Note: the PDK is modified. The flow below ran on ASAP7 with modified .lib files, in which the cells' delays, pin capacitances and power were randomly rescaled. The results are therefore not those of the original ASAP7. The other PDK files (.lef, .gds, wire RC) are unchanged.

<file path="config.mk">
export PLATFORM = asap7
export DESIGN_NAME = ac97_cmd_scheduler
export DESIGN_NICKNAME = d
export VERILOG_FILES = /design/src/rtl/ac97_pkg.sv /design/src/rtl/ac97_init_rom.sv /design/src/rtl/ac97_cmd_scheduler.sv
export SDC_FILE = /design/constraint.sdc
export NUM_CORES = 1
export LEC_CHECK = 0
export BUFFER_PORTS_ARGS = -buffer_cell BUFx2_ASAP7_75t_R
export CORE_ASPECT_RATIO = 1.25
export CORE_MARGIN = 1.2
export CORE_UTILIZATION = 35
export CORNER = TC
export CTS_BUF_LIST = BUFx16f_ASAP7_75t_R
export DETAILED_ROUTE_END_ITERATION = 8
export PLACE_DENSITY = 0.72
export SLEW_MARGIN = 10
export SYNTH_ARGS = -nofsm -noshare
export SYNTH_HDL_FRONTEND = slang
export SYNTH_HIERARCHICAL = 1
export SYNTH_MINIMUM_KEEP_SIZE = 0
export SYNTH_SLANG_ARGS = --single-unit
export TC_NLDM_LIB_FILES = /design/modified/asap7sc7p5t_AO_RVT_TT_nldm_211120.lib /design/modified/asap7sc7p5t_INVBUF_RVT_TT_nldm_220122.lib /design/modified/asap7sc7p5t_OA_RVT_TT_nldm_211120.lib /design/modified/asap7sc7p5t_SIMPLE_RVT_TT_nldm_211120.lib /design/modified/asap7sc7p5t_SEQ_RVT_TT_nldm_220123.lib
</file>
<file path="constraint.sdc">
# times in ps, capacitances in fF
create_clock -name BIT_CLK -period 250 [get_ports BIT_CLK]
set_clock_uncertainty 15 [all_clocks]
set_input_delay 25 -clock BIT_CLK [delete_from_list [all_inputs] [get_ports BIT_CLK]]
set_output_delay 25 -clock BIT_CLK [all_outputs]
set_load 2 [all_outputs]
</file>
<file path="src/rtl/ac97_pkg.sv">
// rtl/ac97_pkg.sv - shared widths, tag layout, states and init table for the AC97 command scheduler
package ac97_pkg;

    localparam int BITS_PER_FRAME = 256;
    localparam int TAG_W          = 16;
    localparam int SLOT_W         = 20;
    localparam int ADDR_W         = 7;
    localparam int DATA_W         = 16;
    localparam int ROM_IDX_W      = 2;

    // Slot0 tag bit positions (frame valid, then per-slot valid flags)
    localparam int TAG_FRAME_VALID = 15;
    localparam int TAG_SLOT1_VALID = 14;
    localparam int TAG_SLOT2_VALID = 13;
    localparam int TAG_SLOT3_VALID = 12;
    localparam int TAG_SLOT4_VALID = 11;

    typedef enum logic [1:0] {
        ST_WAIT = 2'd0,
        ST_INIT = 2'd1,
        ST_RUN  = 2'd2
    } state_t;

    // Init table entries packed as {addr, data}
    localparam int INIT_TABLE_LEN = 3;
    localparam logic [ADDR_W+DATA_W-1:0] INIT_MASTER_VOL  = {7'h02, 16'h0000};
    localparam logic [ADDR_W+DATA_W-1:0] INIT_PCM_OUT_VOL = {7'h18, 16'h0808};
    localparam logic [ADDR_W+DATA_W-1:0] INIT_HP_VOL      = {7'h04, 16'h0000};

    // Tag word: frame valid always set, command slots follow cv, PCM slots follow pv
    function automatic logic [TAG_W-1:0] make_tag(input logic cv, input logic pv);
        logic [TAG_W-1:0] tag;
        tag                  = '0;
        tag[TAG_FRAME_VALID] = 1'b1;
        tag[TAG_SLOT1_VALID] = cv;
        tag[TAG_SLOT2_VALID] = cv;
        tag[TAG_SLOT3_VALID] = pv;
        tag[TAG_SLOT4_VALID] = pv;
        return tag;
    endfunction

    // Command address slot: write flag (0), register address, reserved low bits
    function automatic logic [SLOT_W-1:0] make_slot1(input logic [ADDR_W-1:0] addr);
        return {1'b0, addr, 12'd0};
    endfunction

    // Command data slot: register data left-justified
    function automatic logic [SLOT_W-1:0] make_slot2(input logic [DATA_W-1:0] data);
        return {data, 4'd0};
    endfunction

endpackage

</file>
<file path="src/rtl/ac97_init_rom.sv">
// rtl/ac97_init_rom.sv - combinational lookup of the codec init register-write table
module ac97_init_rom
    import ac97_pkg::*;
(
    input  logic [1:0]  i_idx,
    output logic [6:0]  o_addr,
    output logic [15:0] o_data
);

    logic [ADDR_W+DATA_W-1:0] w_entry;

    // Table lookup; out-of-range indices read as an all-zero entry
    always_comb begin
        w_entry = '0;
        case (i_idx)
            2'd0:    w_entry = INIT_MASTER_VOL;
            2'd1:    w_entry = INIT_PCM_OUT_VOL;
            2'd2:    w_entry = INIT_HP_VOL;
            default: w_entry = '0;
        endcase
    end

    assign o_addr = w_entry[ADDR_W+DATA_W-1:DATA_W];
    assign o_data = w_entry[DATA_W-1:0];

endmodule

</file>
<file path="src/rtl/ac97_cmd_scheduler.sv">
// rtl/ac97_cmd_scheduler.sv - codec power-up wait, init table playback and runtime write arbitration
module ac97_cmd_scheduler
    import ac97_pkg::*;
#(
    parameter int WAIT_FRAMES = 507,
    parameter int INIT_LEN    = INIT_TABLE_LEN,
    parameter int GAP_FRAMES  = 1
) (
    input  logic        BIT_CLK,
    input  logic        reset,
    input  logic [7:0]  bitCount,
    input  logic        req0,
    input  logic [6:0]  addr0,
    input  logic [15:0] data0,
    input  logic        req1,
    input  logic [6:0]  addr1,
    input  logic [15:0] data1,
    output logic        ack0,
    output logic        ack1,
    output logic [15:0] slot0,
    output logic [19:0] slot1,
    output logic [19:0] slot2,
    output logic        init_done
);

    state_t              r_state;
    logic [9:0]          r_frame_cnt;
    logic [3:0]          r_gap;
    logic [1:0]          r_idx;
    logic                r_rr;
    logic                r_init_done;
    logic                r_ack0;
    logic                r_ack1;
    logic [TAG_W-1:0]    r_slot0;
    logic [SLOT_W-1:0]   r_slot1;
    logic [SLOT_W-1:0]   r_slot2;

    state_t              w_state_nx;
    logic [9:0]          w_cnt_nx;
    logic [3:0]          w_gap_nx;
    logic [1:0]          w_idx_nx;
    logic                w_rr_nx;
    logic                w_done_nx;
    logic                w_cv;
    logic [ADDR_W-1:0]   w_addr;
    logic [DATA_W-1:0]   w_data;
    logic                w_grant0;
    logic                w_grant1;
    logic                w_fb;
    logic [ADDR_W-1:0]   w_rom_addr;
    logic [DATA_W-1:0]   w_rom_data;

    assign w_fb = (bitCount == 8'(BITS_PER_FRAME - 1));

    ac97_init_rom u_init_rom (
        .i_idx  (r_idx),
        .o_addr (w_rom_addr),
        .o_data (w_rom_data)
    );

    // Next-state and command selection, evaluated every cycle but committed only at a frame boundary
    always_comb begin
        w_state_nx = r_state;
        w_cnt_nx   = r_frame_cnt;
        w_gap_nx   = r_gap;
        w_idx_nx   = r_idx;
        w_rr_nx    = r_rr;
        w_done_nx  = r_init_done;
        w_cv       = 1'b0;
        w_addr     = '0;
        w_data     = '0;
        w_grant0   = 1'b0;
        w_grant1   = 1'b0;

        case (r_state)
            ST_WAIT: begin
                if (r_frame_cnt != 10'h3FF) begin
                    w_cnt_nx = r_frame_cnt + 10'd1;
                end
                if (w_cnt_nx == 10'(WAIT_FRAMES)) begin
                    w_cv       = 1'b1;
                    w_addr     = w_rom_addr;
                    w_data     = w_rom_data;
                    w_idx_nx   = r_idx + 2'd1;
                    w_gap_nx   = 4'(GAP_FRAMES);
                    w_state_nx = ST_INIT;
                end
            end

            ST_INIT: begin
                if (r_gap != 4'd0) begin
                    w_gap_nx = r_gap - 4'd1;
                end else if (r_idx == ROM_IDX_W'(INIT_LEN)) begin
                    w_done_nx  = 1'b1;
                    w_state_nx = ST_RUN;
                end else begin
                    w_cv     = 1'b1;
                    w_addr   = w_rom_addr;
                    w_data   = w_rom_data;
                    w_idx_nx = r_idx + 2'd1;
                    w_gap_nx = 4'(GAP_FRAMES);
                end
            end

            ST_RUN: begin
                if (r_gap != 4'd0) begin
                    w_gap_nx = r_gap - 4'd1;
                end else begin
                    if (req0 && req1) begin
                        w_grant0 = r_rr;
                        w_grant1 = !r_rr;
                        w_rr_nx  = !r_rr;
                    end else begin
                        w_grant0 = req0;
                        w_grant1 = req1;
                    end
                    if (w_grant0) begin
                        w_cv   = 1'b1;
                        w_addr = addr0;
                        w_data = data0;
                    end else if (w_grant1) begin
                        w_cv   = 1'b1;
                        w_addr = addr1;
                        w_data = data1;
                    end
                    if (w_cv) begin
                        w_gap_nx = 4'(GAP_FRAMES);
                    end
                end
            end

            default: begin
                w_state_nx = ST_WAIT;
            end
        endcase
    end

    // State and slot registers; acks pulse on the boundary edge and clear on the next one
    always_ff @(posedge BIT_CLK) begin
        if (!reset) begin
            r_state     <= ST_WAIT;
            r_frame_cnt <= '0;
            r_gap       <= '0;
            r_idx       <= '0;
            r_rr        <= 1'b0;
            r_init_done <= 1'b0;
            r_ack0      <= 1'b0;
            r_ack1      <= 1'b0;
            r_slot0     <= '0;
            r_slot1     <= '0;
            r_slot2     <= '0;
        end else begin
            r_ack0 <= w_fb && w_grant0;
            r_ack1 <= w_fb && w_grant1;
            if (w_fb) begin
                r_state     <= w_state_nx;
                r_frame_cnt <= w_cnt_nx;
                r_gap       <= w_gap_nx;
                r_idx       <= w_idx_nx;
                r_rr        <= w_rr_nx;
                r_init_done <= w_done_nx;
                r_slot0     <= make_tag(w_cv, w_done_nx);
                r_slot1     <= w_cv ? make_slot1(w_addr) : '0;
                r_slot2     <= w_cv ? make_slot2(w_data) : '0;
            end
        end
    end

    assign ack0      = r_ack0;
    assign ack1      = r_ack1;
    assign slot0     = r_slot0;
    assign slot1     = r_slot1;
    assign slot2     = r_slot2;
    assign init_done = r_init_done;

endmodule
</file>
<file path="asap7_excerpts/config.mk">
# Excerpt of asap7/config.mk
# The design's config.mk overrides what is set with ?=.
export DONT_USE_CELLS          = *x1p*_ASAP7* *xp*_ASAP7*
export DONT_USE_CELLS          += SDF* ICG*
export IO_PLACER_H             ?= M4
export IO_PLACER_V             ?= M5
export PLACE_DENSITY ?= 0.60
export MIN_ROUTING_LAYER       ?= M2
export MIN_CLK_ROUTING_LAYER   ?= M4
export MAX_ROUTING_LAYER       ?= M7
</file>
<file path="asap7_excerpts/tech.lef">
# Excerpt of asap7/lef/asap7_tech_1x_201209.lef
LAYER M1
  TYPE ROUTING ;
  DIRECTION VERTICAL ;
  PITCH 0.036 ;
  WIDTH 0.018 ;
END M1
LAYER M2
  TYPE ROUTING ;
  DIRECTION HORIZONTAL ;
  WIDTH 0.018 ;
  PITCH 0.045 0.036 ;
END M2
LAYER M3
  TYPE ROUTING ;
  DIRECTION VERTICAL ;
  PITCH 0.036 ;
  WIDTH 0.018 ;
END M3
LAYER M4
  TYPE ROUTING ;
  DIRECTION HORIZONTAL ;
  PITCH 0.048 ;
  WIDTH 0.024 ;
END M4
LAYER M5
  TYPE ROUTING ;
  DIRECTION VERTICAL ;
  PITCH 0.048 ;
  WIDTH 0.024 ;
END M5
LAYER M6
  TYPE ROUTING ;
  DIRECTION HORIZONTAL ;
  PITCH 0.064 ;
  WIDTH 0.032 ;
END M6
LAYER M7
  TYPE ROUTING ;
  DIRECTION VERTICAL ;
  PITCH 0.064 ;
  WIDTH 0.032 ;
  TYPE ROUTING ;
  DIRECTION VERTICAL ;
END M7
# Excerpt of asap7/lef/asap7sc7p5t_28_R_1x_220121a.lef
SITE asap7sc7p5t
  CLASS CORE ;
  SIZE 0.054 BY 0.270 ;
END asap7sc7p5t
</file>
<file path="asap7_excerpts/setRC.tcl">
# Excerpt of asap7/setRC.tcl
# kohm/um and fF/um, for estimates until the routed wires are extracted.
set_layer_rc -layer M2 -resistance 4.62311E-02 -capacitance 1.84542E-01
set_layer_rc -layer M3 -resistance 3.63251E-02 -capacitance 1.53955E-01
set_layer_rc -layer M4 -resistance 2.03083E-02 -capacitance 1.89434E-01
set_layer_rc -layer M5 -resistance 1.93005E-02 -capacitance 1.71593E-01
set_layer_rc -layer M6 -resistance 1.18619E-02 -capacitance 1.76146E-01
set_layer_rc -layer M7 -resistance 1.25311E-02 -capacitance 1.47030E-01
set_wire_rc -signal -resistance 3.23151E-02 -capacitance 1.73323E-01
set_wire_rc -clock -resistance 5.13971E-02 -capacitance 1.44549E-01
</file>
<file path="asap7_excerpts/modified/cells.lib">
/* Modified .lib (not the original ASAP7 values) */
/* Excerpt of the modified library that the flow read. Cells: for some kinds of gate, the type with
   the most total area after synthesis (run 1). Some cells of the worst setup path after layout (run
   1) are included. Delay tables are given for some arcs of that path, cut to the rows and columns
   near its slews and loads. The other tables are samples, cut to their first index points. Units
   and nominal conditions, the same in each file, are given once. Everything else is left out. */
/* /design/modified/asap7sc7p5t_AO_RVT_TT_nldm_211120.lib (modified) */
library (asap7sc7p5t_AO_RVT_TT_nldm_211120) {
  delay_model : table_lookup;
  capacitive_load_unit (1,ff);
  leakage_power_unit : "1pW";
  time_unit : "1ps";
  voltage_unit : "1V";
  input_threshold_pct_fall : 50;
  input_threshold_pct_rise : 50;
  nom_voltage : 0.7;
  output_threshold_pct_fall : 50;
  output_threshold_pct_rise : 50;
  slew_lower_threshold_pct_fall : 10;
  slew_lower_threshold_pct_rise : 10;
  slew_upper_threshold_pct_fall : 90;
  slew_upper_threshold_pct_rise : 90;
  lu_table_template (delay_template_7x7_x1) {
    variable_1 : input_net_transition;
    variable_2 : total_output_net_capacitance;
  }
  cell (AOI22x1_ASAP7_75t_R) {
    area : 0.1458;
    leakage_power () {
      value : 70.5368;
    }
    pin (Y) {
      direction : output;
      function : "(!A1 * !B1) + (!A1 * !B2) + (!A2 * !B1) + (!A2 * !B2)";
      max_capacitance : 46.08;
      timing () {
        related_pin : "A1";
        timing_sense : negative_unate;
        timing_type : combinational;
        cell_rise (delay_template_7x7_x1) {
          index_1 ("5, 10");
          index_2 ("0.72, 1.44, 2.88");
          values ( \
            "6.67066, 8.28486, 11.4618", \
            "7.54158, 9.11652, 12.302" \
          );
        }
      }
    }
    pin (A1) {
      direction : input;
      capacitance : 1.26408;
    }
    pin (A2) {
      direction : input;
      capacitance : 1.42245;
    }
    pin (B1) {
      direction : input;
      capacitance : 1.1534;
    }
    pin (B2) {
      direction : input;
      capacitance : 1.32319;
    }
  }
}
/* /design/modified/asap7sc7p5t_INVBUF_RVT_TT_nldm_220122.lib (modified) */
library (asap7sc7p5t_INVBUF_RVT_TT_nldm_211120) {
  lu_table_template (delay_template_7x7_x1) {
    variable_1 : input_net_transition;
    variable_2 : total_output_net_capacitance;
  }
  power_lut_template (power_template_7x7_x1) {
    variable_1 : input_transition_time;
    variable_2 : total_output_net_capacitance;
  }
  cell (BUFx2_ASAP7_75t_R) {
    area : 0.0729;
    leakage_power () {
      value : 62.756;
    }
    pin (Y) {
      direction : output;
      function : "A";
      max_capacitance : 92.16;
      timing () {
        related_pin : "A";
        timing_sense : positive_unate;
        timing_type : combinational;
        cell_rise (delay_template_7x7_x1) {
          index_1 ("5, 10");
          index_2 ("1.44, 2.88, 5.76");
          values ( \
            "10.4549, 12.5018, 16.1903", \
            "11.5523, 13.5562, 17.3123" \
          );
        }
      }
      internal_power () {
        related_pin : "A";
        rise_power (power_template_7x7_x1) {
          index_1 ("5, 10");
          index_2 ("1.44, 2.88");
          values ( \
            "0.1008, 0.10562", \
            "0.0986858, 0.103106" \
          );
        }
      }
    }
    pin (A) {
      direction : input;
      capacitance : 0.619764;
    }
  }
  cell (INVx1_ASAP7_75t_R) {
    area : 0.04374;
    leakage_power () {
      value : 38.8807;
    }
    pin (Y) {
      direction : output;
      function : "!A";
      max_capacitance : 46.08;
      timing () {
        related_pin : "A";
        timing_sense : negative_unate;
        timing_type : combinational;
        cell_rise (delay_template_7x7_x1) {
          index_1 ("5, 10, 20");
          index_2 ("0.72, 1.44");
          values ( \
            "5.66386, 8.06982", \
            "7.13348, 9.52504", \
            "9.50642, 12.5203" \
          );
        }
      }
    }
    pin (A) {
      direction : input;
      capacitance : 0.663323;
    }
  }
}
/* /design/modified/asap7sc7p5t_OA_RVT_TT_nldm_211120.lib (modified) */
library (asap7sc7p5t_OA_RVT_TT_nldm_211120) {
  lu_table_template (delay_template_7x7_x1) {
    variable_1 : input_net_transition;
    variable_2 : total_output_net_capacitance;
  }
  power_lut_template (power_template_7x7_x1) {
    variable_1 : input_transition_time;
    variable_2 : total_output_net_capacitance;
  }
  cell (OA211x2_ASAP7_75t_R) {
    area : 0.11664;
    pin (Y) {
      direction : output;
      function : "(A1 * B * C) + (A2 * B * C)";
      max_capacitance : 92.16;
      timing () {
        related_pin : "A2";
        timing_sense : positive_unate;
        timing_type : combinational;
        cell_fall (delay_template_7x7_x1) {
          index_1 ("5, 10, 20, 40");
          index_2 ("1.44, 2.88");
          values ( \
            "17.9879, 20.2511", \
            "18.7456, 21.002", \
            "20.4023, 22.6562", \
            "24.1988, 26.4247" \
          );
        }
      }
    }
    pin (A1) {
      direction : input;
      capacitance : 0.468568;
    }
    pin (A2) {
      direction : input;
      capacitance : 0.496232;
    }
    pin (B) {
      direction : input;
      capacitance : 0.37806;
    }
    pin (C) {
      direction : input;
      capacitance : 0.388276;
    }
  }
  cell (OA21x2_ASAP7_75t_R) {
    area : 0.10206;
    leakage_power () {
      value : 90.6892;
    }
    pin (Y) {
      direction : output;
      function : "(A1 * B) + (A2 * B)";
      max_capacitance : 92.16;
      internal_power () {
        related_pin : "B";
        when : "(!A1 * A2)";
        rise_power (power_template_7x7_x1) {
          index_1 ("5, 10");
          index_2 ("1.44, 2.88, 5.76");
          values ( \
            "0.137306, 0.143941, 0.150673", \
            "0.134378, 0.140814, 0.147718" \
          );
        }
      }
    }
    pin (A1) {
      direction : input;
      capacitance : 0.532497;
    }
    pin (A2) {
      direction : input;
      capacitance : 0.561495;
    }
    pin (B) {
      direction : input;
      capacitance : 0.549748;
    }
  }
}
/* /design/modified/asap7sc7p5t_SIMPLE_RVT_TT_nldm_211120.lib (modified) */
library (asap7sc7p5t_SIMPLE_RVT_TT_nldm_211120) {
  lu_table_template (delay_template_7x7_x1) {
    variable_1 : input_net_transition;
    variable_2 : total_output_net_capacitance;
  }
  cell (AND3x1_ASAP7_75t_R) {
    area : 0.08748;
    leakage_power () {
      value : 37.2812;
    }
    pin (Y) {
      direction : output;
      function : "(A * B * C)";
      max_capacitance : 46.08;
      timing () {
        related_pin : "A";
        timing_sense : positive_unate;
        timing_type : combinational;
        cell_rise (delay_template_7x7_x1) {
          index_1 ("5, 10, 20");
          index_2 ("0.72, 1.44");
          values ( \
            "18.1797, 21.319", \
            "19.2552, 22.4338", \
            "21.634, 24.7213" \
          );
        }
      }
    }
    pin (A) {
      direction : input;
      capacitance : 0.566165;
    }
    pin (B) {
      direction : input;
      capacitance : 0.530894;
    }
    pin (C) {
      direction : input;
      capacitance : 0.530198;
    }
  }
  cell (NAND2x1_ASAP7_75t_R) {
    area : 0.08748;
    leakage_power () {
      value : 40.1436;
    }
    pin (Y) {
      direction : output;
      function : "(!A) + (!B)";
      max_capacitance : 46.08;
      timing () {
        related_pin : "A";
        timing_sense : negative_unate;
        timing_type : combinational;
        cell_rise (delay_template_7x7_x1) {
          index_1 ("5, 10");
          index_2 ("0.72, 1.44, 2.88");
          values ( \
            "10.7922, 13.875, 19.8877", \
            "12.5762, 15.7602, 21.7528" \
          );
        }
      }
    }
    pin (A) {
      direction : input;
      capacitance : 1.21793;
    }
    pin (B) {
      direction : input;
      capacitance : 1.21811;
    }
  }
  cell (NOR2x1_ASAP7_75t_R) {
    area : 0.08748;
    leakage_power () {
      value : 33.6457;
    }
    pin (Y) {
      direction : output;
      function : "(!A * !B)";
      max_capacitance : 46.08;
      timing () {
        related_pin : "A";
        timing_sense : negative_unate;
        timing_type : combinational;
        cell_rise (delay_template_7x7_x1) {
          index_1 ("5, 10, 20");
          index_2 ("0.72, 1.44");
          values ( \
            "9.8759, 12.8614", \
            "11.4759, 14.4849", \
            "14.0162, 17.3645" \
          );
        }
      }
    }
    pin (A) {
      direction : input;
      capacitance : 1.05143;
    }
    pin (B) {
      direction : input;
      capacitance : 1.06804;
    }
  }
  cell (OR2x2_ASAP7_75t_R) {
    area : 0.08748;
    pin (Y) {
      direction : output;
      function : "(A) + (B)";
      max_capacitance : 92.16;
      timing () {
        related_pin : "A";
        timing_sense : positive_unate;
        timing_type : combinational;
        cell_fall (delay_template_7x7_x1) {
          index_1 ("40, 80, 160");
          index_2 ("1.44, 2.88");
          values ( \
            "29.6827, 32.8954", \
            "36.0167, 39.4193", \
            "44.6851, 48.3453" \
          );
        }
      }
    }
    pin (A) {
      direction : input;
      capacitance : 0.491515;
    }
    pin (B) {
      direction : input;
      capacitance : 0.505141;
    }
  }
  cell (OR3x1_ASAP7_75t_R) {
    area : 0.08748;
    leakage_power () {
      value : 54.3326;
    }
    pin (Y) {
      direction : output;
      function : "(A) + (B) + (C)";
      max_capacitance : 46.08;
      timing () {
        related_pin : "C";
        timing_sense : positive_unate;
        timing_type : combinational;
        cell_fall (delay_template_7x7_x1) {
          index_1 ("20, 40");
          index_2 ("2.88, 5.76");
          values ( \
            "37.8323, 47.4076", \
            "41.3331, 50.8814" \
          );
        }
      }
    }
    pin (A) {
      direction : input;
      capacitance : 0.573764;
    }
    pin (B) {
      direction : input;
      capacitance : 0.53647;
    }
    pin (C) {
      direction : input;
      capacitance : 0.536748;
    }
  }
  cell (OR5x1_ASAP7_75t_R) {
    area : 0.11664;
    pin (Y) {
      direction : output;
      function : "(A) + (B) + (C) + (D) + (E)";
      max_capacitance : 46.08;
      timing () {
        related_pin : "E";
        timing_sense : positive_unate;
        timing_type : combinational;
        cell_fall (delay_template_7x7_x1) {
          index_1 ("20, 40");
          index_2 ("2.88, 5.76");
          values ( \
            "56.0053, 67.0345", \
            "59.013, 70.0407" \
          );
        }
      }
    }
    pin (A) {
      direction : input;
      capacitance : 0.501161;
    }
    pin (B) {
      direction : input;
      capacitance : 0.455577;
    }
    pin (C) {
      direction : input;
      capacitance : 0.453966;
    }
    pin (D) {
      direction : input;
      capacitance : 0.454577;
    }
    pin (E) {
      direction : input;
      capacitance : 0.490766;
    }
  }
  cell (TIELOx1_ASAP7_75t_R) {
    area : 0.04374;
    leakage_power () {
      value : 1.17547;
    }
    pin (L) {
      direction : output;
      function : "0";
    }
  }
  cell (XNOR2x2_ASAP7_75t_R) {
    area : 0.16038;
    leakage_power () {
      value : 141.922;
    }
    pin (Y) {
      direction : output;
      function : "(A * B) + (!A * !B)";
      max_capacitance : 92.16;
      timing () {
        related_pin : "A";
        timing_sense : positive_unate;
        timing_type : combinational;
        when : "B";
        cell_rise (delay_template_7x7_x1) {
          index_1 ("5, 10");
          index_2 ("1.44, 2.88");
          values ( \
            "16.5346, 19.3251", \
            "17.4064, 20.1965" \
          );
        }
      }
    }
    pin (A) {
      direction : input;
      capacitance : 0.943475;
    }
    pin (B) {
      direction : input;
      capacitance : 0.912138;
    }
  }
}
/* /design/modified/asap7sc7p5t_SEQ_RVT_TT_nldm_220123.lib (modified) */
library (asap7sc7p5t_SEQ_RVT_TT_nldm_220123) {
  lu_table_template (delay_template_7x7) {
    variable_1 : input_net_transition;
    variable_2 : total_output_net_capacitance;
  }
  power_lut_template (passive_power_template_7x1) {
    variable_1 : input_transition_time;
  }
  cell (DFFHQNx1_ASAP7_75t_R) {
    area : 0.2916;
    leakage_power () {
      value : 87.3001;
    }
    pin (QN) {
      direction : output;
      function : "IQN";
      max_capacitance : 46.08;
      timing () {
        related_pin : "CLK";
        timing_sense : non_unate;
        timing_type : rising_edge;
        cell_fall (delay_template_7x7) {
          index_1 ("5, 10, 20");
          index_2 ("1.44, 2.88");
          values ( \
            "52.6543, 61.3027", \
            "54.4612, 63.1104", \
            "57.865, 66.5125" \
          );
        }
      }
    }
    pin (CLK) {
      direction : input;
      capacitance : 0.555441;
      internal_power () {
        when : "(!D * !QN)";
        fall_power (passive_power_template_7x1) {
          index_1 ("5, 10");
          values ( \
            "0.56236, 0.558997" \
          );
        }
      }
    }
    pin (D) {
      direction : input;
      capacitance : 0.653822;
    }
    ff (IQN,IQNN) {
      clocked_on : "CLK";
      next_state : "!D";
    }
  }
}
</file>
(results with the modified .lib)
**Use of the excerpt's cells after synthesis (run 1)**

Cells by type:

| cell | number | total area (µm²) |
|---|---|---|
| DFFHQNx1 | 47 | 13.705 |
| BUFx2 | 75 | 5.468 |
| OA21x2 | 32 | 3.266 |
| AOI22x1 | 22 | 3.208 |
| AND3x1 | 33 | 2.887 |
| INVx1 | 40 | 1.750 |
| OR3x1 | 11 | 0.962 |
| NAND2x1 | 10 | 0.875 |
| OA211x2 | 7 | 0.816 |
| NOR2x1 | 9 | 0.787 |
| OR2x2 | 7 | 0.612 |
| XNOR2x2 | 2 | 0.321 |
| OR5x1 | 1 | 0.117 |
| TIELOx1 | 2 | 0.087 |
| types not in the excerpt (19) | 71 | 8.704 |
| total | 369 | 43.565 |

**Slew, load and delay along the final worst setup path (run 1)**

Loads are pin plus wire capacitance. Wire resistance can move a delay away from a plain table lookup.

- Path kind: reg-to-reg
- Launch clock arrival: 25.8 ps

Arcs:

| cell | timing arc | edge in and out | input wire delay (ps) | input transition (ps) | load (fF) | arc delay (ps) |
|---|---|---|---|---|---|---|
| DFFHQNx1 | CLK->QN | rise->fall | 0.0 | 7.8 | 2.42 | 59.4 |
| OR3x1 | C->Y | fall->fall | 0.2 | 33.7 | 3.49 | 42.2 |
| OR5x1 | E->Y | fall->fall | 0.3 | 29.2 | 4.73 | 64.0 |
| OR2x2 | A->Y | fall->fall | 0.8 | 43.6 | 2.12 | 31.7 |
| OA211x2 | A2->Y | fall->fall | 0.1 | 13.3 | 0.80 | 18.3 |

- Data arrival time: 242.8 ps
- Data required time: 256.3 ps
- Slack: 13.5 ps

(results with the modified .lib)
==> results of run 1 <==
final cells by class:
class / count / area [um2]
inverters: 42 / 1.87
multi-input cells: 198 / 21.9
well taps: 90 / 2.62
repair buffers: 109 / 8.43
clock inverters: 1 / 0.0437
flip-flops and latches: 47 / 13.7
tie cells: 45 / 1.97
clock buffers: 5 / 1.60
fillers: 625 / 68.6
power by group through the flow:
stage / clock, uW / sequential, uW / combinational, uW
6_report: 172 / 222 / 45.5
5_1_grt: 183 / 222 / 48.5
4_1_cts: 176 / 223 / 45.5
3_5_place_dp: 0 / 226 / 45.3
3_3_place_gp: 0 / 226 / 45.1
2_1_floorplan: 0 / 226 / 36.5
state kept, by name, indices dropped and copies added, names as in the netlist:
signal and cells:
slot2 16, r_gap 4, r_idx 2, r_state 2
r_frame_cnt 10, slot0 3, r_rr 1, slot1 7
ack0 1, ack1 1
cell families (layout without fill, tap and decap cells):
family	after synthesis	in the layout	share of synthesized area, %
xor gates and xnor gates	2	2	0.736
AOI/OAI and AO/OA	101	101	29.1
other	2	45	0.201
buffers and inverters	122	157	18.1
and+or+nand+nor	95	95	20.3
DFF	47	47	31.5
metrics by stage:
stage,setup slack [ps],util [%]
2_1_floorplan,1.29,-
3_3_place_gp,16.0,41.8
3_5_place_dp,14.8,41.8
4_1_cts,13.5,43.2
5_1_grt,8.69,43.2
6_report,13.5,43.2
routing by layer:
layer / vias up / global-route usage [%] / wire length [um]
M7: - / 0 / 0
M6: 0 / 0 / 0
M5: 0 / 2.79 / 64
M4: 73 / 2.21 / 82
M3: 183 / 12.7 / 459
M2: 1670 / 11.0 / 306
M1: 1332 / - / -
worst max path at each step:
stage | end | start | cells past startpoint | slack (ps)
after floorplan | r_frame_cnt[8]$_SDFFE_PN0P_ | r_state[1]$_SDFFE_PN0P_ | 5 | 1
after global placement | r_frame_cnt[5]$_SDFFE_PN0P_ | r_frame_cnt[2]$_SDFFE_PN0P_ | 4 | 16
after detailed placement | r_frame_cnt[7]$_SDFFE_PN0P_ | r_frame_cnt[5]$_SDFFE_PN0P_ | 4 | 15
after CTS | r_frame_cnt[3]$_SDFFE_PN0P_ | r_frame_cnt[2]$_SDFFE_PN0P_ | 4 | 13
after global routing | slot2[13]$_SDFFE_PN0P_ | r_state[1]$_SDFFE_PN0P_ | 6 | 9
final | r_frame_cnt[5]$_SDFFE_PN0P_ | r_frame_cnt[2]$_SDFFE_PN0P_ | 4 | 14
worst max-delay path, stage by stage (launching register included):
cell and delay [ps]:
DFFHQNx1 59, OR3x1 42, OR5x1 64, OR2x2 32, OA211x2 18
Yosys cell counts, types with 3 or more instances:
cell,count,area [um2]
OA21x2,32,3.27
OR4x1,3,0.306
AND4x1,8,0.816
OA211x2,7,0.816
AND2x2,7,0.612
NAND2x1,10,0.875
AOI21x1,6,0.700
BUFx2,75,5.47
AOI22x1,22,3.21
OAI22x1,22,3.21
OR2x2,7,0.612
DFFHQNx1,47,13.7
AO32x1,3,0.350
INVx1,40,1.75
OR3x1,11,0.962
NOR2x1,9,0.787
BUFx3,3,0.262
OAI21x1,4,0.467
AND3x1,33,2.89
==> impl_results.md, run 1 <==
- Status: complete, no violations
- Most common cell after layout, fill and taps aside: BUFx2
- Leakage: 0.0230 uW
- Startpoint Class: register
- Pwr Total: 440 uW
- WS Path Type: reg -> reg
- Starting Density: 36.1%
- Worst slew pin tran: 77.7 ps
- CP max FO: 5
- Die width: 12.4 um
- Slew headroom: 75.7%
- Most frequent cells in the layout: BUFx2, DFFHQNx1, TIELOx1, INVx1, AND3x1
- Area after DPL: 50.5 um2
- Max Cap Viol: 0
- Unrepaired setup endpoints after global routing: false
- Final setup TNS: 0 ps
- Setup Fix Bufs, Post-CTS: 0
- YS warnings: 33
- Hold wc startpoint: data0[3]
- Total GRT Usage: 5.94%
- R2R Path End: r_frame_cnt[5]$_SDFFE_PN0P_
- Worst Hold Slack: 3.67 ps
- Via-per-instance ratio: 6.07
- Num CTS Buffers: 5
- Switching Power: 121 uW
- Synthesized area: 43.6 um2
- Post-synth ARST share: 0%
- Worst R2R Path Depth: 4
- Clock sink total: 47
- Design area: 52.1 um2
- Total Wirelength: 912 um
- PwrDens: 8440 mW/mm2
- Worst hold path cell count: 4
- Skew-Pair Late Insertion Delay: 26 ps
- IO Pins: 117
- R2R setup slack: 14 ps
- Clock power share: 39.1%
- Final hold vios: 0
- Crit path DAT: 243 ps
- Fmax: 4230 MHz
- 1st-iter DRT viols: 35
- Syn Area/Cell: 0.118 um2
- Register area share after synthesis: 31.5%
- Min cycle time layout: 236 ps
- TritonCTS clock tree: done
- Core Footprint: 121 um2
- Combinational share of power: 10.4%
- Clk pin slew, worst setup/hold paths: 8 ps
- Rows: 45
- GR Overflow Total: 0
- Share of cells above drive strength 1: 38.7%
- Die area: 184 um2
- # nets final: 506
- Gpl congestion: 0.526
- Post-synth top flop: DFFHQNx1
- Clk buf depth: 2
- DP HPWL: 730 um
- Worst path required time: 256 ps
- WL per Instance: 1.70 um
- Internal power: 319 uW
- Port Buffers: 88
- Area grow syn2layout: 19.6%
- First-pass iteration count of the detailed router: 2
- Mapped Cells: 369
- Switch share: 27.5%
- VDD IR max: 0.00311 V
- Max-slew violations: 0
- Clock root buffer: BUFx16f
- N_diodes: 0
- Netlist cell types: 33
- Seq pwr share: 50.6%
- Hold EP: slot2[7]$_SDFFE_PN0P_
- First-pass GRT wire length: 1450 um
- Vias post-DR: 3,258
- Final Cycle Share: 94.6%
- Post-CTS Hold Fix Bufs: 0
- Cts repair resizes: 0
- CP Capture Type: register
- Remaining antenna violation count: 0
- Drt drc: 0
- Final cell count without fillers: 537
- Flops & latches, synth: 47
- Die H: 14.9 um
- Placed insts: 531
- R2r startpoint: r_frame_cnt[2]$_SDFFE_PN0P_
- Number of global-route vias before repair: 3,335
- CTS H-tree lvls: 2
- Setup violators final: 0
- Largest net degree at the start of global routing: 36
- Worst min-delay path category: in -> reg
Power figures use the tool's default switching activity.
==> run 2, diff against run 1 <==
CORE_UTILIZATION = 45   (was 35)
PLACE_DENSITY = 0.86   (was 0.72)
(results with the modified .lib)
==> impl_results.md, run 2 (synthesis results as in run 1) <==
- Status: complete, no violations (unchanged)
- CTS H-tree lvls: 2 (unchanged)
- WS Path Type: reg -> reg (unchanged)
- Pre-CTS setup slack: 15.3 ps (was 14.8 ps)
- Worst-path cell chain: OR3x1 > OR5x1 > OR2x2 > OA211x2 (unchanged)
- Fmax: 4260 MHz (was 4230 MHz)
- Fill count: 505 (was 625)
- R2R Path End: r_frame_cnt[3]$_SDFFE_PN0P_ (was r_frame_cnt[5]$_SDFFE_PN0P_)
- FF/Latch Area: 13.7 um2 (unchanged)
- Worst path top cell family by delay: simple AND/OR/NAND/NOR gates (unchanged)
- Number of global-route vias before repair: 3,212 (was 3,335)
- Largest net degree at the start of global routing: 34 (was 36)
- VDD IR max: 0.00417 V (was 0.00311 V)
- TritonCTS clock tree: done (unchanged)
- Final hold vios: 0 (unchanged)
- Starting Density: 46.1% (was 36.1%)
- Max Cap Viol: 0 (unchanged)
- # nets final: 503 (was 506)
- N_diodes: 0 (unchanged)
- Rows: 40 (was 45)
- Final setup TNS: 0 ps (unchanged)
- Hold wc startpoint: addr0[4] (was data0[3])
- Worst R2R Path Depth: 4 (unchanged)
- WL per Instance: 1.71 um (was 1.70 um)
- Max-slew violations: 0 (unchanged)
- End-of-flow core utilization: 54.7% (was 43.2%)
- Die width: 11.2 um (was 12.4 um)
- PwrDens: 8720 mW/mm2 (was 8440 mW/mm2)
- CP max FO: 5 (unchanged)
- Die area: 150 um2 (was 184 um2)
- Vias post-DR: 3,318 (was 3,258)
- First-pass iteration count of the detailed router: 4 (was 2)
- Port Buffers: 88 (unchanged)
- Clk pin slew, worst setup/hold paths: 8 ps (about the same)
- DP HPWL: 714 um (was 730 um)
- GR Overflow Total: 0 (unchanged)
- Area grow syn2layout: 18.6% (was 19.6%)
- Share of cells above drive strength 1: 38.6% (was 38.7%)
- Clock sink total: 47 (unchanged)
- Hold EP: slot1[16]$_SDFFE_PN0P_ (was slot2[7]$_SDFFE_PN0P_)
- Unrepaired setup endpoints after global routing: false (unchanged)
- Drt drc: 0 (unchanged)
- Largest stage delay on the critical path: 64 ps (about the same)
- Die H: 13.4 um (was 14.9 um)
- Worst path required time: 256 ps (about the same)
- Final WS setup: 15.4 ps (was 13.5 ps)
- Skew-Pair Late Insertion Delay: 26 ps (about the same)
- Setup violators final: 0 (unchanged)
- Slew headroom: 80.0% (was 75.7%)
- Total GRT Usage: 7.14% (was 5.94%)
- Final Cycle Share: 93.8% (was 94.6%)
- Crit path DAT: 241 ps (was 243 ps)
- Leakage: 0.0229 uW (was 0.0230 uW)
- R2r startpoint: r_frame_cnt[2]$_SDFFE_PN0P_ (unchanged)
- Startpoint Class: register (unchanged)
- Core Footprint: 94.5 um2 (was 121 um2)
- Cts repair resizes: 0 (unchanged)
- Gpl congestion: 0.529 (was 0.526)
- 1st-iter DRT viols: 67 (was 35)
- Clock root buffer: BUFx16f (unchanged)
- Worst slew pin tran: 64.1 ps (was 77.7 ps)
- Remaining antenna violation count: 0 (unchanged)
- Largest register FFs: 16 (unchanged)
- Worst min-delay path category: in -> reg (unchanged)
- R2R setup slack: 15 ps (was 14 ps)
- CP Capture Type: register (unchanged)
- Most common cell after layout, fill and taps aside: BUFx2 (unchanged)
- Post-CTS Hold Fix Bufs: 0 (unchanged)
- Min cycle time layout: 235 ps (was 236 ps)
- Most frequent cells in the layout: BUFx2, DFFHQNx1, TIELOx1, INVx1, AND3x1 (unchanged)
- Num CTS Buffers: 5 (unchanged)
- Total Wirelength: 898 um (was 912 um)
- CP max stage cell: OR5x1 (unchanged)
- Setup Fix Bufs, Post-CTS: 0 (unchanged)
- Multi-input logic area: 21.9 um2 (unchanged)
- Worst hold path cell count: 4 (unchanged)
- WP buf/inv: 0 (unchanged)
- First-pass GRT wire length: 1420 um (was 1450 um)
- Via-per-instance ratio: 6.31 (was 6.07)
- Clk buf depth: 2 (unchanged)
- IO Pins: 117 (unchanged)
[run 2: layout make-up]
type	count	share of cell area [%]
inverter	42	3.61
sequential	47	26.5
clock inverter	3	0.423
multi-input combinational	198	42.3
timing repair buffer	106	15.7
tie	45	3.81
tap	80	4.51
clock buffer	5	3.10
[run 2: where the power goes]
part           internal, uW  leakage, uW  total [uW]  switching (uW)
clock network          84.6      0.00135         184            99.5
logic                  14.2       0.0177        44.5            30.3
registers               222      0.00390         222          0.0287
total                   321       0.0229         451             130
[run 2: through the flow]
stage / std cells / area (um2) / hold WS, ps / power (uW)
after floorplan: 412 / 45.4 / 19.8 / 263
after global placement: 518 / 49.9 / 31.1 / 270
after detailed placement: 518 / 49.9 / 31.2 / 270
after CTS: 526 / 51.7 / 3.39 / 452
after global routing: 526 / 51.7 / 2.90 / 462
final: 526 / 51.7 / 3.68 / 451
[run 2: worst max-delay path by stage]
stage                     depth (start not counted)                        start                     endpoint  slack, ps
final                                             4  r_frame_cnt[2]$_SDFFE_PN0P_  r_frame_cnt[3]$_SDFFE_PN0P_         15
after global placement                            4  r_frame_cnt[5]$_SDFFE_PN0P_  r_frame_cnt[7]$_SDFFE_PN0P_         19
after detailed placement                          4  r_frame_cnt[5]$_SDFFE_PN0P_  r_frame_cnt[7]$_SDFFE_PN0P_         15
after floorplan                                   5      r_state[1]$_SDFFE_PN0P_  r_frame_cnt[8]$_SDFFE_PN0P_          1
after CTS                                         4  r_frame_cnt[2]$_SDFFE_PN0P_  r_frame_cnt[5]$_SDFFE_PN0P_         17
after global routing                              6        r_gap[0]$_SDFFE_PN0P_       slot2[15]$_SDFFE_PN0P_          7
[run 2: worst register-to-register path: stages (launching register included)]
cell	delay (ps)
DFFHQNx1	59
OR3x1	41
OR5x1	64
OR2x2	32
OA211x2	18
[run 2: layer usage]
metal,wire [um],up-vias,track usage (%)
M7,0,-,0
M6,0,0,0
M5,53,0,3.04
M4,104,60,2.79
M3,442,206,15.0
M2,297,1724,13.9
M1,-,1328,-
==> run 3, diff against run 2 <==
ABC_AREA = 1   (was unset)
CAP_MARGIN = 0   (was unset)
CTS_BUF_LIST = unset   (was BUFx16f_ASAP7_75t_R)
PLACE_DENSITY = 0.84   (was 0.86)
(results with the modified .lib)
==> impl_results.md, run 3 <==
- Status: complete, no violations (unchanged)
- First-pass iteration count of the detailed router: 3 (was 4)
- Rows: 43 (was 40)
- # nets final: 671 (was 503)
- Mapped Cells: 434 (was 369)
- M3 WL: 619 um (was 442 um)
- N_diodes: 0 (unchanged)
- Largest family of logic cells by synthesized area: compound AO/OA/AOI/OAI gates (unchanged)
- VDD IR max: 0.00280 V (was 0.00417 V)
- DP HPWL: 798 um (was 714 um)
- Setup violators final: 0 (unchanged)
- Synth cell count leaders: BUFx2, INVx1, DFFHQNx1, OAI21x1, AOI21x1 (was BUFx2, DFFHQNx1, INVx1, AND3x1, OA21x2)
- Final cell count without fillers: 700 (was 526)
- Syn Area/Cell: 0.118 um2 (about the same)
- Starting Density: 46.6% (was 46.1%)
- CP Capture Type: register (unchanged)
- Simple-gate share of the synthesized area: 15.6% (was 20.3%)
- Worst min-delay path category: in -> reg (unchanged)
- Post-synthesis xor/xnor area fraction: 0.941% (was 0.736%)
- Multi-input logic area: 27.9 um2 (was 21.9 um2)
- Placed insts: 591 (was 518)
- Number of global-route vias before repair: 4,182 (was 3,212)
- Gpl congestion: 0.534 (was 0.529)
- Worst Hold Slack: 1.76 ps (was 3.68 ps)
- Cell with the most instances after synthesis: BUFx2 (unchanged)
- Synthesized area: 51.1 um2 (was 43.6 um2)
- Register area share after synthesis: 26.8% (was 31.5%)
- Vias post-DR: 4,214 (was 3,318)
- Max Cap Viol: 0 (unchanged)
- Min cycle time layout: 246 ps (was 235 ps)
- TritonCTS clock tree: done (unchanged)
- Routed length on M2: 357 um (was 297 um)
- WL per Instance: 1.64 um (was 1.71 um)
- Max-slew violations: 0 (unchanged)
- Skew-Pair Late Insertion Delay: 36 ps (was 26 ps)
- Post-synth ARST share: 0% (unchanged)
- Fill count: 534 (was 505)
- Adder-cell share of the synthesized area: 0% (unchanged)
- Clock root buffer: BUFx4 (was BUFx16f)
- Worst slew pin tran: 81.6 ps (was 64.1 ps)
- Most frequent cells in the layout: BUFx2, INVx1, DFFHQNx1, TIELOx1, OAI21x1 (was BUFx2, DFFHQNx1, TIELOx1, INVx1, AND3x1)
- FF/Latch Area: 13.7 um2 (about the same)
- Top cells by area, synth: DFFHQNx1, BUFx2, OAI21x1 (was DFFHQNx1, BUFx2, OA21x2)
- Largest register FFs: 16 (unchanged)
- CTS H-tree lvls: 2 (unchanged)
- Die width: 11.9 um (was 11.2 um)
- Share of cells above drive strength 1: 47.1% (was 38.6%)
- WS Path Type: reg -> reg (unchanged)
- Clk pin slew, worst setup/hold paths: 19 ps (was 8 ps)
- Compound-Gate Fraction of Synth Area: 37.9% (was 29.1%)
- Clock sink total: 47 (unchanged)
- Yosys top cell area share: 26.8% (was 31.5%)
- Die area: 171 um2 (was 150 um2)
- IO Pins: 117 (unchanged)
- Slew headroom: 74.5% (was 80.0%)
- GR Overflow Total: 0 (unchanged)
- Fmax: 4060 MHz (was 4260 MHz)
- Leakage: 0.0291 uW (was 0.0229 uW)
- Clk buf depth: 2 (unchanged)
- Final hold vios: 0 (unchanged)
- Num CTS Buffers: 5 (unchanged)
- Port Buffers: 88 (unchanged)
- Final Cycle Share: 98.5% (was 93.8%)
- PwrDens: 5990 mW/mm2 (was 8720 mW/mm2)
- Area grow syn2layout: 28.6% (was 18.6%)
- Biggest area consumer among synthesized cells: DFFHQNx1 (unchanged)
- Netlist cell types: 36 (was 33)
- Total Wirelength: 1150 um (was 898 um)
- Post-synth top flop: DFFHQNx1 (unchanged)
- Die H: 14.3 um (was 13.4 um)
- Largest net degree at the start of global routing: 27 (was 34)
- Final setup TNS: 0 ps (unchanged)
- First-pass GRT wire length: 1850 um (was 1420 um)
- YS warnings: 33 (unchanged)
- Core Footprint: 110 um2 (was 94.5 um2)
- Worst path required time: 259 ps (was 256 ps)
- Most common cell after layout, fill and taps aside: BUFx2 (unchanged)
- CP max FO: 5 (unchanged)
- Crit path DAT: 256 ps (was 241 ps)
- Total GRT Usage: 8.13% (was 7.14%)
- Remaining antenna violation count: 0 (unchanged)
- M4 wire length: 119 um (was 104 um)
- 1st-iter DRT viols: 109 (was 67)
- Flops & latches, synth: 47 (unchanged)
- Startpoint Class: register (unchanged)
- Via-per-instance ratio: 6.02 (was 6.31)
- Drt drc: 0 (unchanged)
==> run 3: critical path, stage by stage, from the launching register on <==
cell and delay, ps:
DFFHQNx2 71, NOR2x2 23, AND2x4 22, AND3x4 24, INVx3 8, AOI21x1 10, AOI21x1 14, BUFx3 14
AOI211x1 16, OAI21x1 9, AOI21x1 7
==> run 3: timing repair <==
action	in CTS	in global routing
hold buffers	93	0
setup buffers	4	4
pin swaps	0	4
hold endpoints to repair	32	0
resized for setup	0	0
endpoints found under the setup margin	3	1
==> run 3: cells by family after synthesis <==
kind of cell | after synthesis
compound gates | 153
xor+xnor | 3
buf+inv | 148
flops | 47
other cells | 2
simple gates | 81
==> run 3: per-layer routing <==
layer	track usage [%]	up-vias	share of wire (%)
M1	-	1736	-
M2	15.2	2201	31
M6	0	0	0
M7	0	-	0
M5	2.78	0	4.7
M4	2.30	60	10
M3	18.6	217	54
==> run 3: final timing paths <==
path	start	end	slack, ps	depth (start not counted)
setup / recovery	r_frame_cnt[3]$_SDFFE_PN0P_	r_idx[1]$_SDFFE_PN0P_	4	10
setup reg to reg	r_frame_cnt[3]$_SDFFE_PN0P_	r_idx[1]$_SDFFE_PN0P_	4	10
hold / removal	reset	r_state[0]$_SDFFE_PN0P_	2	4
hold reg to reg	slot2[16]$_SDFFE_PN0P_	slot2[16]$_SDFFE_PN0P_	40	2
==> run 3: cell type report <==
| cell class | count | area share (%) |
|---|---|---|
| Timing Repair Buffer | 209 | 24.0 |
| Inverter | 68 | 4.68 |
| Clock buffer | 6 | 0.887 |
| Tap cell | 86 | 3.82 |
| Tie cell | 45 | 2.99 |
| Clock inverter | 2 | 0.266 |
| Multi-Input combinational cell | 237 | 42.5 |
| Sequential cell | 47 | 20.9 |
==> run 3: metrics by stage <==
stage | instance area, um2 | utilization [%] | worst slack, ps | total power [uW]
after floorplan | 53.1 | - | -5.08 | 265
after global placement | 57.5 | 52.4 | 1.61 | 273
after detailed placement | 57.5 | 52.4 | -4.31 | 274
after CTS | 65.4 | 59.6 | 0.268 | 394
after global routing | 65.7 | 59.9 | -1.45 | 405
final | 65.7 | 59.9 | 3.82 | 394
==> run 3: report_power, final <==
group,total (uW),internal (uW),switching (uW)
combinational,64.2,24.0,40.2
sequential,218,218,0.159
clock,111,26.6,84.8
